File: src/rtl/led_effect.sv
// LED effect engine: per-LED blink masking and global PWM dimming applied to
// the raw LED image before it is registered onto the board pins. A small
// four-register bus interface holds control, blink half-period and blink mask.
module led_effect #(
  parameter int TICK_DIV  = 23000,
  parameter int BLINK_RST = 500
) (
  input  logic        led_clk,
  input  logic        ledrst,
  input  logic        effcs,
  input  logic        effwrite,
  input  logic [1:0]  effaddr,
  input  logic [15:0] effwdata,
  output logic [15:0] effrdata,
  input  logic [23:0] ledin,
  output logic [23:0] ledpin
);

  localparam int              PW          = (TICK_DIV > 1) ? $clog2(TICK_DIV) : 1;
  localparam logic [PW-1:0]   PRESC_MAX   = PW'(TICK_DIV - 1);
  localparam logic [15:0]     BLINK_RST_V = 16'(BLINK_RST);

  typedef enum logic [1:0] {
    ADDR_CTRL    = 2'b00,
    ADDR_HALF    = 2'b01,
    ADDR_MASK_LO = 2'b10,
    ADDR_MASK_HI = 2'b11
  } reg_addr_e;

  // Register file
  logic        r_blink_en;
  logic        r_dim_en;
  logic [7:0]  r_duty;
  logic [15:0] r_blink_half;
  logic [23:0] r_mask;

  // Timing state
  logic [PW-1:0] r_presc;
  logic [15:0]   r_blink_cnt;
  logic          r_phase;
  logic [7:0]    r_pwm_cnt;
  logic [23:0]   r_ledpin;

  // Decoded write strobes
  logic        w_wr;
  logic        w_wr_ctrl;
  logic        w_wr_half;
  logic        w_wr_mask_lo;
  logic        w_wr_mask_hi;
  logic        w_tick;
  logic        w_pwm_on;
  logic [23:0] w_blink_ok;
  logic        w_dim_ok;
  logic [23:0] w_led_next;

  assign w_wr         = effcs & effwrite;
  assign w_wr_ctrl    = w_wr & (effaddr == ADDR_CTRL);
  assign w_wr_half    = w_wr & (effaddr == ADDR_HALF);
  assign w_wr_mask_lo = w_wr & (effaddr == ADDR_MASK_LO);
  assign w_wr_mask_hi = w_wr & (effaddr == ADDR_MASK_HI);

  // Bus register writes; CTRL bits [7:2] are not stored
  // NOTE: sequential state uses non-blocking assignments so every register
  // samples pre-edge values regardless of block ordering.
  always_ff @(posedge led_clk or posedge ledrst) begin
    if (ledrst) begin
      r_blink_en   <= 1'b0;
      r_dim_en     <= 1'b0;
      r_duty       <= 8'h00;
      r_blink_half <= BLINK_RST_V;
      r_mask       <= 24'h000000;
    end else begin
      if (w_wr_ctrl) begin
        r_blink_en <= effwdata[0];
        r_dim_en   <= effwdata[1];
        r_duty     <= effwdata[15:8];
      end
      if (w_wr_half)    r_blink_half  <= effwdata;
      if (w_wr_mask_lo) r_mask[15:0]  <= effwdata;
      if (w_wr_mask_hi) r_mask[23:16] <= effwdata[7:0];
    end
  end

  // Combinational readback of the addressed register, independent of effcs
  // NOTE: every output of this block gets a default first so no latch can form.
  always_comb begin
    effrdata = 16'h0000;
    case (reg_addr_e'(effaddr))
      ADDR_CTRL:    effrdata = {r_duty, 6'b000000, r_dim_en, r_blink_en};
      ADDR_HALF:    effrdata = r_blink_half;
      ADDR_MASK_LO: effrdata = r_mask[15:0];
      ADDR_MASK_HI: effrdata = {8'h00, r_mask[23:16]};
      default:      effrdata = 16'h0000;
    endcase
  end

  assign w_tick = (r_presc == PRESC_MAX);

  // Free-running tick prescaler; bus writes never disturb it
  always_ff @(posedge led_clk or posedge ledrst) begin
    if (ledrst)      r_presc <= '0;
    else if (w_tick) r_presc <= '0;
    else             r_presc <= r_presc + 1'b1;
  end

  // Blink half-period counter and phase; a BLINK_HALF write restarts the
  // period with the LEDs visible and wins over a coincident tick
  always_ff @(posedge led_clk or posedge ledrst) begin
    if (ledrst) begin
      r_blink_cnt <= 16'h0000;
      r_phase     <= 1'b1;
    end else if (w_wr_half || (r_blink_half == 16'h0000)) begin
      r_blink_cnt <= 16'h0000;
      r_phase     <= 1'b1;
    end else if (w_tick) begin
      if (r_blink_cnt == r_blink_half - 16'd1) begin
        r_blink_cnt <= 16'h0000;
        r_phase     <= ~r_phase;
      end else begin
        r_blink_cnt <= r_blink_cnt + 16'd1;
      end
    end
  end

  // Free-running 8-bit PWM counter, wraps 255 -> 0
  always_ff @(posedge led_clk or posedge ledrst) begin
    if (ledrst) r_pwm_cnt <= 8'h00;
    else        r_pwm_cnt <= r_pwm_cnt + 8'd1;
  end

  assign w_pwm_on   = (r_pwm_cnt < r_duty);
  assign w_blink_ok = ~{24{r_blink_en}} | ~r_mask | {24{r_phase}};
  assign w_dim_ok   = ~r_dim_en | w_pwm_on;
  assign w_led_next = ledin & w_blink_ok & {24{w_dim_ok}};

  // Registered pin drive; reset blanks the pins immediately
  always_ff @(posedge led_clk or posedge ledrst) begin
    if (ledrst) r_ledpin <= 24'h000000;
    else        r_ledpin <= w_led_next;
  end

  assign ledpin = r_ledpin;

endmodule

File: config.mk
export PLATFORM = asap7
export DESIGN_NAME = led_effect
export DESIGN_NICKNAME = d
export VERILOG_FILES = /design/src/rtl/led_effect.sv
export SDC_FILE = /design/constraint.sdc
export NUM_CORES = 1
export LEC_CHECK = 0
export ABC_AREA = 1
export BUFFER_PORTS_ARGS = -buffer_cell BUFx2_ASAP7_75t_R
export CAP_MARGIN = 20
export CORE_AREA = 1 1 14.1 14.3
export CORNER = TC
export CTS_CLUSTER_DIAMETER = 40
export DETAILED_ROUTE_END_ITERATION = 10
export DIE_AREA = 0 0 15.1 15.3
export PLACE_DENSITY = 0.83
export SKIP_LAST_GASP = 1
export SYNTH_ARGS = -nofsm -noshare
export SYNTH_HDL_FRONTEND = slang
export SYNTH_SLANG_ARGS = --single-unit
File: constraint.sdc
# times in ps, capacitances in fF
create_clock -name led_clk -period 600 [get_ports led_clk]
set_clock_uncertainty 10 [all_clocks]
set_input_delay 120 -clock led_clk [delete_from_list [all_inputs] [get_ports led_clk]]
set_output_delay 120 -clock led_clk [all_outputs]
set_load 1 [all_outputs]
* Yosys cells after proc, flatten, opt, wreduce, memory -nomap -nowiden
Cells that the tools add are included.
** Storage, ports and cells
- Bits in registers :: 114
- Bits of input ports :: 46
** Cells by class
- Add/sub/neg operators :: 4
- Order comparisons :: 1
- Eq/ne operators :: 5
- Multiplexer cells :: 8
- Bitwise logic cells :: 14
- Reduce and logical (&&, ||, !) cells :: 6
** Operators by type and width (number)
- $pmux 16 s4 :: 1
- $and 24x24->24 :: 2
- $mux 16 :: 3
- $not 24->24 :: 2
- $or 24x24->24 :: 2
- $add 16x1->16 const B :: 1
- $eq 16x16->1 :: 1
- $logic_not 16->1 :: 1
- $sub 16x1->16 const B :: 1
- $add 15x1->15 const B :: 1
- $eq 15x15->1 const B :: 1
- $mux 15 :: 1
- $add 8x1->8 const B :: 1
- $lt 8x8->1 :: 1
- $and 1x1->1 :: 5
- $eq 2x2->1 const B :: 2
- $reduce_bool 2->1 :: 2
- $mux 1 :: 3
- $eq 2x1->1 const B :: 1
- $logic_not 2->1 :: 1
- $not 1->1 :: 2
- $reduce_and 2->1 :: 1
- $logic_or 1x1->1 :: 1
- $or 1x1->1 :: 1

* Depth between registers and ports, before layout
Gate-level depths: netlist (run 1).
- Word-level depth :: 5
- Gate-level depth with buffers :: 14

* Worst setup path before layout (run 1)
Ideal clock, no wire load.
- Path type :: register to register
- Start point :: reg r_blink_half[0]
- End point :: reg r_blink_cnt[9]
- Setup time :: 20.6 ps
- Arrival :: 365.0 ps
- Setup slack :: 204.4 ps
- Stages on the path, launching flop included :: 13
- Clock period less this slack :: 395.6 ps
- Path through :: DFFASRHQNx1 > NAND2x2 > NOR2x2 > NAND2x2 > XOR2x2 > NAND2x1 > AOI21x1 > NAND2x1 > NOR3x1 > AOI21x1 > NOR2x2 > BUFx12f > NOR2x2
** On the way
- Cells in the longest elaborated chain, start to end :: 5
** RTL lines
- start, declared :: RTL line 34 : logic [15:0] r_blink_half;
- start signal, assigned :: RTL line 78 : if (w_wr_half) r_blink_half <= effwdata;
- $sub 16x1->16 :: RTL line 116 : if (r_blink_cnt == r_blink_half - 16'd1) begin
- $eq 16x16->1 :: RTL line 116
- $mux 16 :: RTL line 116
- $mux 16 :: RTL line 115 : end else if (w_tick) begin
- $mux 16 :: RTL line 112 : end else if (w_wr_half || (r_blink_half == 16'h0000)) begin
- end signal, assigned :: RTL line 120 : r_blink_cnt <= r_blink_cnt + 16'd1;
- end, declared :: RTL line 39 : logic [15:0] r_blink_cnt;
Parallel ways exist; a longest one is shown, timed or not. The select of a mux whose other input is x is not followed.
A chain may end at the register's enable or synchronous reset.

* Worst setup path after layout (run 1)
- Start point :: reg r_blink_half[1]
- End point :: reg r_blink_cnt[4]
The elaborated chain is that of the path after synthesis.

==> results of run 1 <==
-- layer usage --
| layer | up-vias | routed length [um] |
|---|---|---|
| M7 | - | 0 |
| M6 | 0 | 2 |
| M5 | 2 | 60 |
| M4 | 56 | 210 |
| M3 | 425 | 922 |
| M2 | 3670 | 641 |
| M1 | 2548 | - |
-- worst max-delay path by stage --
stage                            endpoint  slack (ps)
after floorplan           r_blink_half[2]          25
after global placement    r_blink_cnt[12]         125
after detailed placement  r_blink_cnt[12]         119
after CTS                  r_blink_cnt[2]         150
after global routing       r_blink_cnt[4]         129
final                      r_blink_cnt[4]         143
-- sequential cells by signal, indices dropped and copies added (netlist names), 8 cells and up --
register / cells
ledpin: 24
r_mask: 24
r_blink_cnt: 16
r_blink_half: 16
r_presc: 15
r_duty: 8
r_pwm_cnt: 8
-- layout by cell type (no fill, tap or decap), types with 8 or more instances in the layout --
cell	n
AOI21x1	17
OR3x1	32
NAND3x1	10
NOR2x2	13
TIEHIx1	114
BUFx10	17
OAI21x1	21
AO221x1	8
DFFASRHQNx1	114
BUFx2	86
INVx1	132
AND3x1	47
XOR2x2	38
NAND2x1	58
AO22x1	11
OA21x2	16
NOR2x1	79
AO21x1	58
-- where the power goes --
group	switching, mW	internal [mW]
Combinational	0.0936	0.0812
Sequential	0.0304	0.206
Clock	0.102	0.155
-- worst max-delay path: stages, from the launching register on --
cell and delay [ps]:
DFFASRHQNx1 92, NAND2x2 55, NOR2x2 32, NAND2x2 28, INVx3 12, NAND2x1 13
NAND2x1 15, XOR2x2 30, OAI21x1 10, NOR3x1 17, AOI21x1 32, NOR2x2 58
NOR2x2 18
-- kinds of logic after synthesis --
family | Yosys count | synth area share [%]
flip-flops | 114 | 44.0
adder cells (fa/ha/maj) | 1 | 0.133
buffers and inverters | 164 | 8.62
other | 1 | 0.0445
XOR/XNOR | 43 | 7.01
AO/OA/AOI/OAI | 137 | 15.0
AND/OR/NAND/NOR | 258 | 25.3
-- layout make-up --
type	instances	area, um^2	area share [%]
Tap cell	96	2.80	2.43
Timing Repair Buffer	89	6.60	5.72
Multi-Input combinational cell	439	46.6	40.4
Clock inverter	9	0.860	0.746
Sequential cell	114	43.2	37.5
Clock buffer	23	4.34	3.77
Inverter	135	5.98	5.18
Tie cell	114	4.99	4.32
==> impl_metrics.env, run 1 <==
export IMPL_status="finished clean"
export IMPL_nets=956
export IMPL_hold_depth=2
export IMPL_critPathKind="flop to flop"
export IMPL_chipWidth_um=15.1
export IMPL_cellLeakagePower_nw=77.3
export IMPL_r2r_end="r_blink_cnt[4]"
export IMPL_cts_max_level=4
export IMPL_drt_iter0_drc=167
export IMPL_grt_overflow_total=0
export IMPL_yosysTopAreaCell="DFFASRHQNx1"
export IMPL_cts_buffer_depth=2
export IMPL_hold_start="ledin[19]"
export IMPL_vias_per_cell=6.58
export IMPL_core_area_um2=169
export IMPL_drive_gt1_share_pct=22.5
export IMPL_die_height_um=15.3
export IMPL_clock_latency_ps=88
export IMPL_drt_wl_total_mm=1.84
export IMPL_cp_required_ps=650
export IMPL_r2r_setup_slack_ps=143
export IMPL_place_ws_ps=119
export IMPL_diodes=0
export IMPL_fmax_mhz=2190
export IMPL_place_hpwl_mm=1.40
export IMPL_synth_area_um2=98.3
export IMPL_root_buffer="BUFx4"
export IMPL_initial_core_util_pct=58.0
export IMPL_area_delta_synth_final_pct=17.4
export IMPL_timing_final_crit_period_ps=457
export IMPL_grt_max_degree=56
export IMPL_fin_ws_ps=143
export IMPL_num_rows=48
export IMPL_pin_count=86
export IMPL_worstHoldPathType="primary input to flop"
export IMPL_cts_tree="done"
export IMPL_avgRoutedWirePerCell_um=1.80
export IMPL_grt_pass1_vias=6212
export IMPL_fin_crit_sh_pct=76.2
export IMPL_post_cts_resized=0
export IMPL_synthCells=718
export IMPL_yosysTopAreaCellShare_pct=44.0
export IMPL_p_per_area_nw_per_um2=5790
export IMPL_dr_pass1_iters=4
export IMPL_num_vias=6701
export IMPL_setup_tns_ps=0
export IMPL_setup_viol=0
export IMPL_cp_startpoint="r_blink_half[1]"
export IMPL_fillers=862
export IMPL_yosysWarnings=1
export IMPL_drc_errors=0
export IMPL_cts_hold_buffers=0
export IMPL_clkTransAtPathRegs_ps=15
export IMPL_synth_ff_type="DFFASRHQNx1"
export IMPL_critPathMaxFanout=11
export IMPL_grt_use_m4_pct=3.03
export IMPL_cp_end_kind="flop"
export IMPL_gp_congestion=0.548
export IMPL_placed_area_um2=110
export IMPL_async_flop_share_pct=100
export IMPL_ys_types=34
export IMPL_antenna_left=0
export IMPL_arrival_ps=507
export IMPL_worst_slew_pin_slew_ps=232
export IMPL_track_usage_pct=10.2
export IMPL_worst_hold_slack_ps=36.0
export IMPL_top_usage_layer="M2"
export IMPL_final_util_pct=68.1
export IMPL_yosysMostFrequentCell="INVx1"
export IMPL_cts_sinks=114
export IMPL_placedCellCount=987
export IMPL_stdcell_count=1019
export IMPL_postCtsSetupRepairBufs=0
export IMPL_final_cell_area_um2=115
export IMPL_ys_ff_latch=114
export IMPL_maxCapViolCount=0
export IMPL_maxSlewViolCount=0
export IMPL_numPortBuffers=85
export IMPL_ir_drop_v=0.00230
export IMPL_start_kind="flop"
export IMPL_gr_usage_m3_pct=20.7
export IMPL_m2_usage_pct=23.2
export IMPL_holdPathEnd="ledpin[19]"
export IMPL_avgSynthCellArea_um2=0.137
export IMPL_grt_pass1_wl_mm=3.00
export IMPL_power_mw=0.668
export IMPL_seq_area_frac_synth_pct=44.0
export IMPL_slew_headroom_pct=27.5
export IMPL_rr_worst_depth=12
export IMPL_netlist_top_cells_area="DFFASRHQNx1 44%, NOR2x1 7.0%, XOR2x2 6.2%"
export IMPL_synthTopCellsByCount="133 x INVx1, 114 x DFFASRHQNx1, 79 x NOR2x1"
export IMPL_cts_made_buffers=17
export IMPL_dieArea_um2=231
export IMPL_r2r_start="r_blink_half[1]"
export IMPL_hold_viol_final=0
export IMPL_rsz0062_at_grt="false"
Power figures use the tool's default switching activity.
==> run 2: changes to the inputs <==
--- a/config.mk
+++ b/config.mk
@@ -8,12 +8,12 @@
 export ABC_AREA = 1
 export BUFFER_PORTS_ARGS = -buffer_cell BUFx2_ASAP7_75t_R
 export CAP_MARGIN = 20
-export CORE_AREA = 1 1 14.1 14.3
+export CORE_AREA = 1 1 14.6 14.8
 export CORNER = TC
 export CTS_CLUSTER_DIAMETER = 40
 export DETAILED_ROUTE_END_ITERATION = 10
-export DIE_AREA = 0 0 15.1 15.3
-export PLACE_DENSITY = 0.83
+export DIE_AREA = 0 0 15.6 15.8
+export PLACE_DENSITY = 0.81
 export SKIP_LAST_GASP = 1
 export SYNTH_ARGS = -nofsm -noshare
 export SYNTH_HDL_FRONTEND = slang
==> constraint.sdc (replaced) <==
# times in ps, capacitances in fF
create_clock -name led_clk -period 385 [get_ports led_clk]
set_clock_uncertainty 10 [all_clocks]
set_input_delay 77 -clock led_clk [delete_from_list [all_inputs] [get_ports led_clk]]
set_output_delay 77 -clock led_clk [all_outputs]
set_load 1 [all_outputs]
==> run 2 against run 1 <==
  * Final area up 4.5%
  * Register-to-register slack lost 130 ps
  * Flip-flop and latch count stayed put
  * Count of clock-buffer cells in the layout shrank 2
  * Maximum frequency is 22% higher
  * Worst setup slack worse by 130 ps
  * Sequential share of layout area shrank 1.6 points
  * Largest cell class unchanged
==> impl_metrics.env, run 2 (same netlist as run 1, synthesis figures left out) <==
export IMPL_root_buffer="BUFx4"
export IMPL_timing_final_crit_period_ps=374
export IMPL_p_per_area_nw_per_um2=8860
export IMPL_place_ws_ps=-9.90
export IMPL_dieArea_um2=246
export IMPL_final_cell_area_um2=121
export IMPL_fillers=869
export IMPL_hold_viol_final=0
export IMPL_slew_headroom_pct=29.7
export IMPL_dr_pass1_iters=4
export IMPL_cts_sinks=114
export IMPL_layout_commonest_cell="INVx1"
export IMPL_cellLeakagePower_nw=83.9
export IMPL_r2r_setup_slack_ps=11
export IMPL_pin_count=86
export IMPL_num_vias=6866
export IMPL_start_kind="flop"
export IMPL_drt_wl_total_mm=1.90
export IMPL_holdPathEnd="r_blink_half[5]"
export IMPL_fin_crit_sh_pct=97.1
export IMPL_maxSlewViolCount=0
export IMPL_track_usage_pct=9.79
export IMPL_cp_required_ps=435
export IMPL_fin_ws_ps=11.3
export IMPL_numPortBuffers=85
export IMPL_critPathKind="flop to flop"
export IMPL_cts_tree="done"
export IMPL_cts_max_level=4
export IMPL_setup_viol=0
export IMPL_clkTransAtPathRegs_ps=15
export IMPL_fmax_mhz=2680
export IMPL_r2r_end="r_phase"
export IMPL_layout_common_cells="132 x INVx1, 114 x DFFASRHQNx1, 114 x TIEHIx1"
export IMPL_grt_pass1_vias=6337
export IMPL_maxCapViolCount=0
export IMPL_chipWidth_um=15.6
export IMPL_grt_pass1_wl_mm=3.10
export IMPL_num_rows=50
export IMPL_gp_congestion=0.557
export IMPL_status="finished clean"
export IMPL_drc_errors=0
export IMPL_cp_end_kind="flop"
export IMPL_hold_start="effwdata[5]"
export IMPL_area_delta_synth_final_pct=22.7
export IMPL_clock_latency_ps=84
export IMPL_nets=1010
export IMPL_place_hpwl_mm=1.43
export IMPL_worst_slew_pin_slew_ps=225
export IMPL_rr_worst_depth=12
export IMPL_hold_depth=2
export IMPL_core_area_um2=183
export IMPL_die_height_um=15.8
export IMPL_power_mw=1.07
export IMPL_vias_per_cell=6.38
export IMPL_grt_overflow_total=0
export IMPL_initial_core_util_pct=53.7
export IMPL_rsz0062_at_grt="false"
export IMPL_multi_input_area_um2=46.7
export IMPL_seqCellArea_um2=43.2
export IMPL_diodes=0
export IMPL_ir_drop_v=0.00309
export IMPL_drive_gt1_share_pct=27.0
export IMPL_placed_area_um2=113
export IMPL_antenna_left=0
export IMPL_arrival_ps=424
export IMPL_cts_made_buffers=17
export IMPL_drt_iter0_drc=141
export IMPL_setup_tns_ps=0
export IMPL_cts_buffer_depth=2
export IMPL_worstHoldPathType="primary input to flop"
export IMPL_grt_max_degree=54
export IMPL_r2r_start="r_blink_half[2]"
export IMPL_critPathMaxFanout=5
export IMPL_avgRoutedWirePerCell_um=1.76
run 2: critical path, cell delays in order, from the launching register on:
cell         delay, ps
DFFASRHQNx1         73
NAND2x2             38
NOR2x2              27
NAND2x2             24
XOR2x2              34
NAND2x1             13
AOI21x1             13
NAND2x1             15
NOR3x1              19
AOI21x1             22
BUFx3               26
OAI21x1             11
NAND2x1             23
run 2: layer usage:
metal  vias to the layer above  routed length (um)  track usage (%)
M7                           -                   0                0
M6                           0                   0                0
M5                           2                  56             2.18
M4                          62                 216             2.96
M3                         436                 956             20.4
M2                        3710                 668             22.4
M1                        2656                   -                -
run 2: stage by stage:
stage | hold slack (ps) | cells | util, %
CTS | 5.97 | 1077 | 65.9
global placement | 42.2 | 1018 | 61.6
detailed placement | 42.7 | 1018 | 61.6
floorplan | 40.9 | 831 | -
finish | 7.47 | 1077 | 65.9
global route | 3.56 | 1077 | 65.9
run 2: what timing repair did:
action	in CTS	in global routing
resized for setup	0	2
hold buffers	24	0
setup buffers	3	0
pin swaps	1	1
setup endpoints to repair	11	13
endpoints found under the hold margin	24	0
run 2: power by group:
group	switching (mW)	internal, mW	total, mW
logic	0.165	0.142	0.307
registers	0.0328	0.321	0.354
clock network	0.169	0.239	0.408
run 2: area by class of cell:
type                       instances  share of cell area, %
tie                              114                   4.13
sequential                       114                   35.8
multi-input combinational        439                   38.7
inverter                         135                   4.96
tap                              100                   2.42
clock inverter                    11                   1.26
clock buffer                      21                   3.44
timing repair buffer             143                   9.25
run 2: how the worst max path moves through the flow:
stage | endpoint | cells past startpoint | slack, ps | start
floorplan | r_blink_cnt[9] | 12 | -4 | r_blink_half[0]
global placement | r_blink_cnt[12] | 12 | -0.8 | r_blink_half[4]
detailed placement | r_blink_cnt[12] | 12 | -10 | r_blink_half[4]
CTS | r_phase | 12 | 7 | r_blink_half[4]
global route | r_phase | 12 | 2 | r_blink_half[2]
finish | r_phase | 12 | 11 | r_blink_half[2]
==> run 3: changes to the inputs <==
==> config.mk (replaced) <==
export PLATFORM = asap7
export DESIGN_NAME = led_effect
export DESIGN_NICKNAME = d
export VERILOG_FILES = /design/src/rtl/led_effect.sv
export SDC_FILE = /design/constraint.sdc
export NUM_CORES = 1
export LEC_CHECK = 0
export BUFFER_PORTS_ARGS = -buffer_cell BUFx2_ASAP7_75t_R
export CAP_MARGIN = 20
export CORE_AREA = 1 1 14.1 14.3
export CORNER = TC
export CTS_CLUSTER_DIAMETER = 40
export DETAILED_ROUTE_END_ITERATION = 10
export DIE_AREA = 0 0 15.1 15.3
export PLACE_DENSITY = 0.8
export SKIP_LAST_GASP = 1
export SYNTH_ARGS = -nofsm -noshare
export SYNTH_HDL_FRONTEND = slang
export SYNTH_SLANG_ARGS = --single-unit
==> run 3 against run 2 <==
  * Synthesized area is 9.9% lower
  * Via count shrank 7.8%
  * Cell count down 15%
  * Register-to-register slack about the same
  * Maximum frequency decreased by 0.27%
  * Count of clock-buffer cells in the layout decreased by 1
  * Synthesized cell count decreased by 19%
  * Total power fell by 10%
  * Die area shrank 6.3%
  * Final area decreased by 10%
==> impl_metrics.env, run 3 <==
export IMPL_core_area_um2=169
export IMPL_pwr_share_seq_pct=38.0
export IMPL_timing_final_crit_period_ps=375
export IMPL_grt_overflow_total=0
export IMPL_clock_latency_ps=85
export IMPL_r2r_start="r_blink_half[2]"
export IMPL_r2r_end="r_blink_cnt[3]"
export IMPL_crit_end="r_blink_cnt[3]"
export IMPL_pin_count=86
export IMPL_synth_area_um2=88.6
export IMPL_grt_use_m4_pct=3.42
export IMPL_cp_startpoint="r_blink_half[2]"
export IMPL_netlist_top_cells_area="DFFASRHQNx1 49%, NAND2x1 7.2%, OA21x2 6.7%"
export IMPL_grt_pass1_wl_mm=2.91
export IMPL_die_height_um=15.3
export IMPL_dieArea_um2=231
export IMPL_numPortBuffers=85
export IMPL_switching_share_pct=30.6
export IMPL_chipWidth_um=15.1
export IMPL_drt_wl_total_mm=1.84
export IMPL_multi_input_area_um2=40.5
export IMPL_async_flop_share_pct=100
export IMPL_yosysWarnings=1
export IMPL_rsz0062_at_grt="false"
export IMPL_rr_worst_depth=8
export IMPL_cp_required_ps=452
export IMPL_final_cell_area_um2=108
export IMPL_m2_usage_pct=21.2
export IMPL_drive_gt1_share_pct=39.9
export IMPL_maxCapViolCount=0
export IMPL_final_util_pct=64.1
export IMPL_p_per_area_nw_per_um2=8870
export IMPL_seqCellArea_um2=43.2
export IMPL_cp_end_kind="flop"
export IMPL_gr_usage_m3_pct=20.7
export IMPL_cellLeakagePower_nw=78.3
export IMPL_fmax_mhz=2670
export IMPL_fillers=827
export IMPL_ys_types=36
export IMPL_cts_made_buffers=17
export IMPL_p_sw_mw=0.295
export IMPL_fin_crit_sh_pct=97.3
export IMPL_grt_max_degree=51
export IMPL_diodes=0
export IMPL_place_hpwl_mm=1.40
export IMPL_placed_area_um2=104
export IMPL_drc_errors=0
export IMPL_dr_pass1_iters=4
export IMPL_layout_common_cells="114 x DFFASRHQNx1, 114 x TIEHIx1, 86 x BUFx2"
export IMPL_m2_length_um=610
export IMPL_gp_congestion=0.593
export IMPL_maxSlewViolCount=0
export IMPL_yosysTopAreaCell="DFFASRHQNx1"
export IMPL_root_buffer="BUFx4"
export IMPL_postCtsSetupRepairBufs=0
export IMPL_r2r_setup_slack_ps=10
export IMPL_slowest_stage="OR5x2"
export IMPL_setup_viol=0
export IMPL_dr_wl_m4_um=233
export IMPL_drt_iter0_drc=178
export IMPL_avgSynthCellArea_um2=0.152
export IMPL_worst_slew_pin_slew_ps=177
export IMPL_ys_ff_latch=114
export IMPL_routed_wl_m3_um=940
export IMPL_critPathKind="flop to flop"
export IMPL_arrival_ps=441
export IMPL_antenna_left=0
export IMPL_synthCells=584
export IMPL_yosysTopAreaCellShare_pct=48.8
export IMPL_max_stage_delay_ps=68
export IMPL_yosysMostFrequentCell="DFFASRHQNx1"
export IMPL_p_clk_share_pct=38.8
export IMPL_slew_headroom_pct=44.8
export IMPL_crit_chain="BUFx3 -> XNOR2x2 -> OR5x1 -> OA21x2 -> AO221x1 -> OR5x2 -> OA211x2 -> AO21x1"
export IMPL_track_usage_pct=9.91
export IMPL_avgRoutedWirePerCell_um=2.00
export IMPL_top_usage_layer="M2"
export IMPL_num_rows=48
export IMPL_synth_ff_type="DFFASRHQNx1"
export IMPL_setup_tns_ps=0
export IMPL_worstHoldPathType="primary input to asynchronous set/reset pin"
export IMPL_num_vias=6331
export IMPL_hold_viol_final=0
export IMPL_vias_per_cell=6.90
export IMPL_power_mw=0.962
export IMPL_cts_max_level=4
export IMPL_critPathMaxFanout=8
export IMPL_cts_sinks=114
export IMPL_status="finished clean"
export IMPL_ir_drop_v=0.00298
export IMPL_start_kind="flop"
export IMPL_synthTopCellsByCount="114 x DFFASRHQNx1, 73 x NAND2x1, 67 x INVx1"
export IMPL_cts_buffer_depth=2
export IMPL_comb_power_share_pct=23.2
export IMPL_nets=855
export IMPL_seq_area_frac_synth_pct=48.8
export IMPL_cts_tree="done"
export IMPL_grt_pass1_vias=6016
export IMPL_clkTransAtPathRegs_ps=14
export IMPL_internal_power_mw=0.667
export IMPL_area_delta_synth_final_pct=22.5
export IMPL_initial_core_util_pct=52.3
## run 3: cell types whose count changed after synthesis, sizes merged, moves of 28 or more
cell,delta
NOR2,-87
AO21,-35
INV,-68
AND3,-31
AND2,+28
OA211,+32
OA21,+42
## run 3: cells by family (layout without fill, tap and decap cells)
group / Yosys count / in the layout / share of synthesized area (%)
other: 1 / 114 / 0.0494
adder cells (fa/ha/maj): 1 / 1 / 0.148
AO/OA/AOI/OAI: 147 / 148 / 18.4
AND/OR/NAND/NOR: 190 / 190 / 20.1
buffers and inverters: 93 / 217 / 5.56
XOR/XNOR: 38 / 38 / 6.88
flip-flops: 114 / 114 / 48.8
## run 3: final cells by class
class | instances | share of cell area [%]
multi-input combinational | 377 | 37.3
inverter | 67 | 2.73
timing repair buffer | 118 | 8.48
tie | 114 | 4.60
clock inverter | 12 | 0.914
tap | 96 | 2.58
clock buffer | 20 | 3.52
sequential | 114 | 39.8
## run 3: how the worst min path moves through the flow
stage | depth (start not counted) | from | slack [ps] | endpoint
3_3_place_gp | 0 | r_pwm_cnt[0] | 47 | r_pwm_cnt[0]
3_5_place_dp | 0 | r_pwm_cnt[0] | 48 | r_pwm_cnt[0]
2_1_floorplan | 0 | r_pwm_cnt[0] | 45 | r_pwm_cnt[0]
5_1_grt | 2 | effwdata[13] | 5 | r_duty[5]
6_report | 2 | ledrst | 7 | ledpin[17]
4_1_cts | 2 | effwdata[13] | 8 | r_blink_half[13]
## run 3: power groups by stage
stage	registers (mW)	clock network [mW]	logic [mW]
floorplan	0.369	0	0.166
global placement	0.370	0	0.218
detailed placement	0.371	0	0.221
CTS	0.365	0.375	0.222
global route	0.367	0.388	0.233
finish	0.366	0.373	0.223
## run 3: what timing repair did
action / in CTS / in global routing
resized for setup: 0 / 1
hold buffers: 0 / 0
endpoints found under the setup margin: 0 / 14
## run 3: worst max-delay path: cells and delay by family, from the launching register on
family | cells | cell delay, ps
XOR/XNOR | 1 | 35
AND/OR/NAND/NOR | 2 | 115
buffers and inverters | 1 | 26
flip-flops | 1 | 59
AO/OA/AOI/OAI | 4 | 119
## run 3: through the flow
step | hold WS, ps | instances | worst slack [ps]
floorplan | 45.4 | 697 | 4.72
global placement | 47.2 | 885 | 12.6
detailed placement | 47.6 | 885 | 7.24
CTS | 7.86 | 917 | 0.744
global route | 4.62 | 918 | 1.23
finish | 7.08 | 918 | 10.3
## run 3: per-layer routing
metal  up-vias  share of wire [%]
M3         487                 51
M6           0                  0
M2        3463                 33
M7           -                  0
M4          55                 13
M5           0                2.7
M1        2326                  -
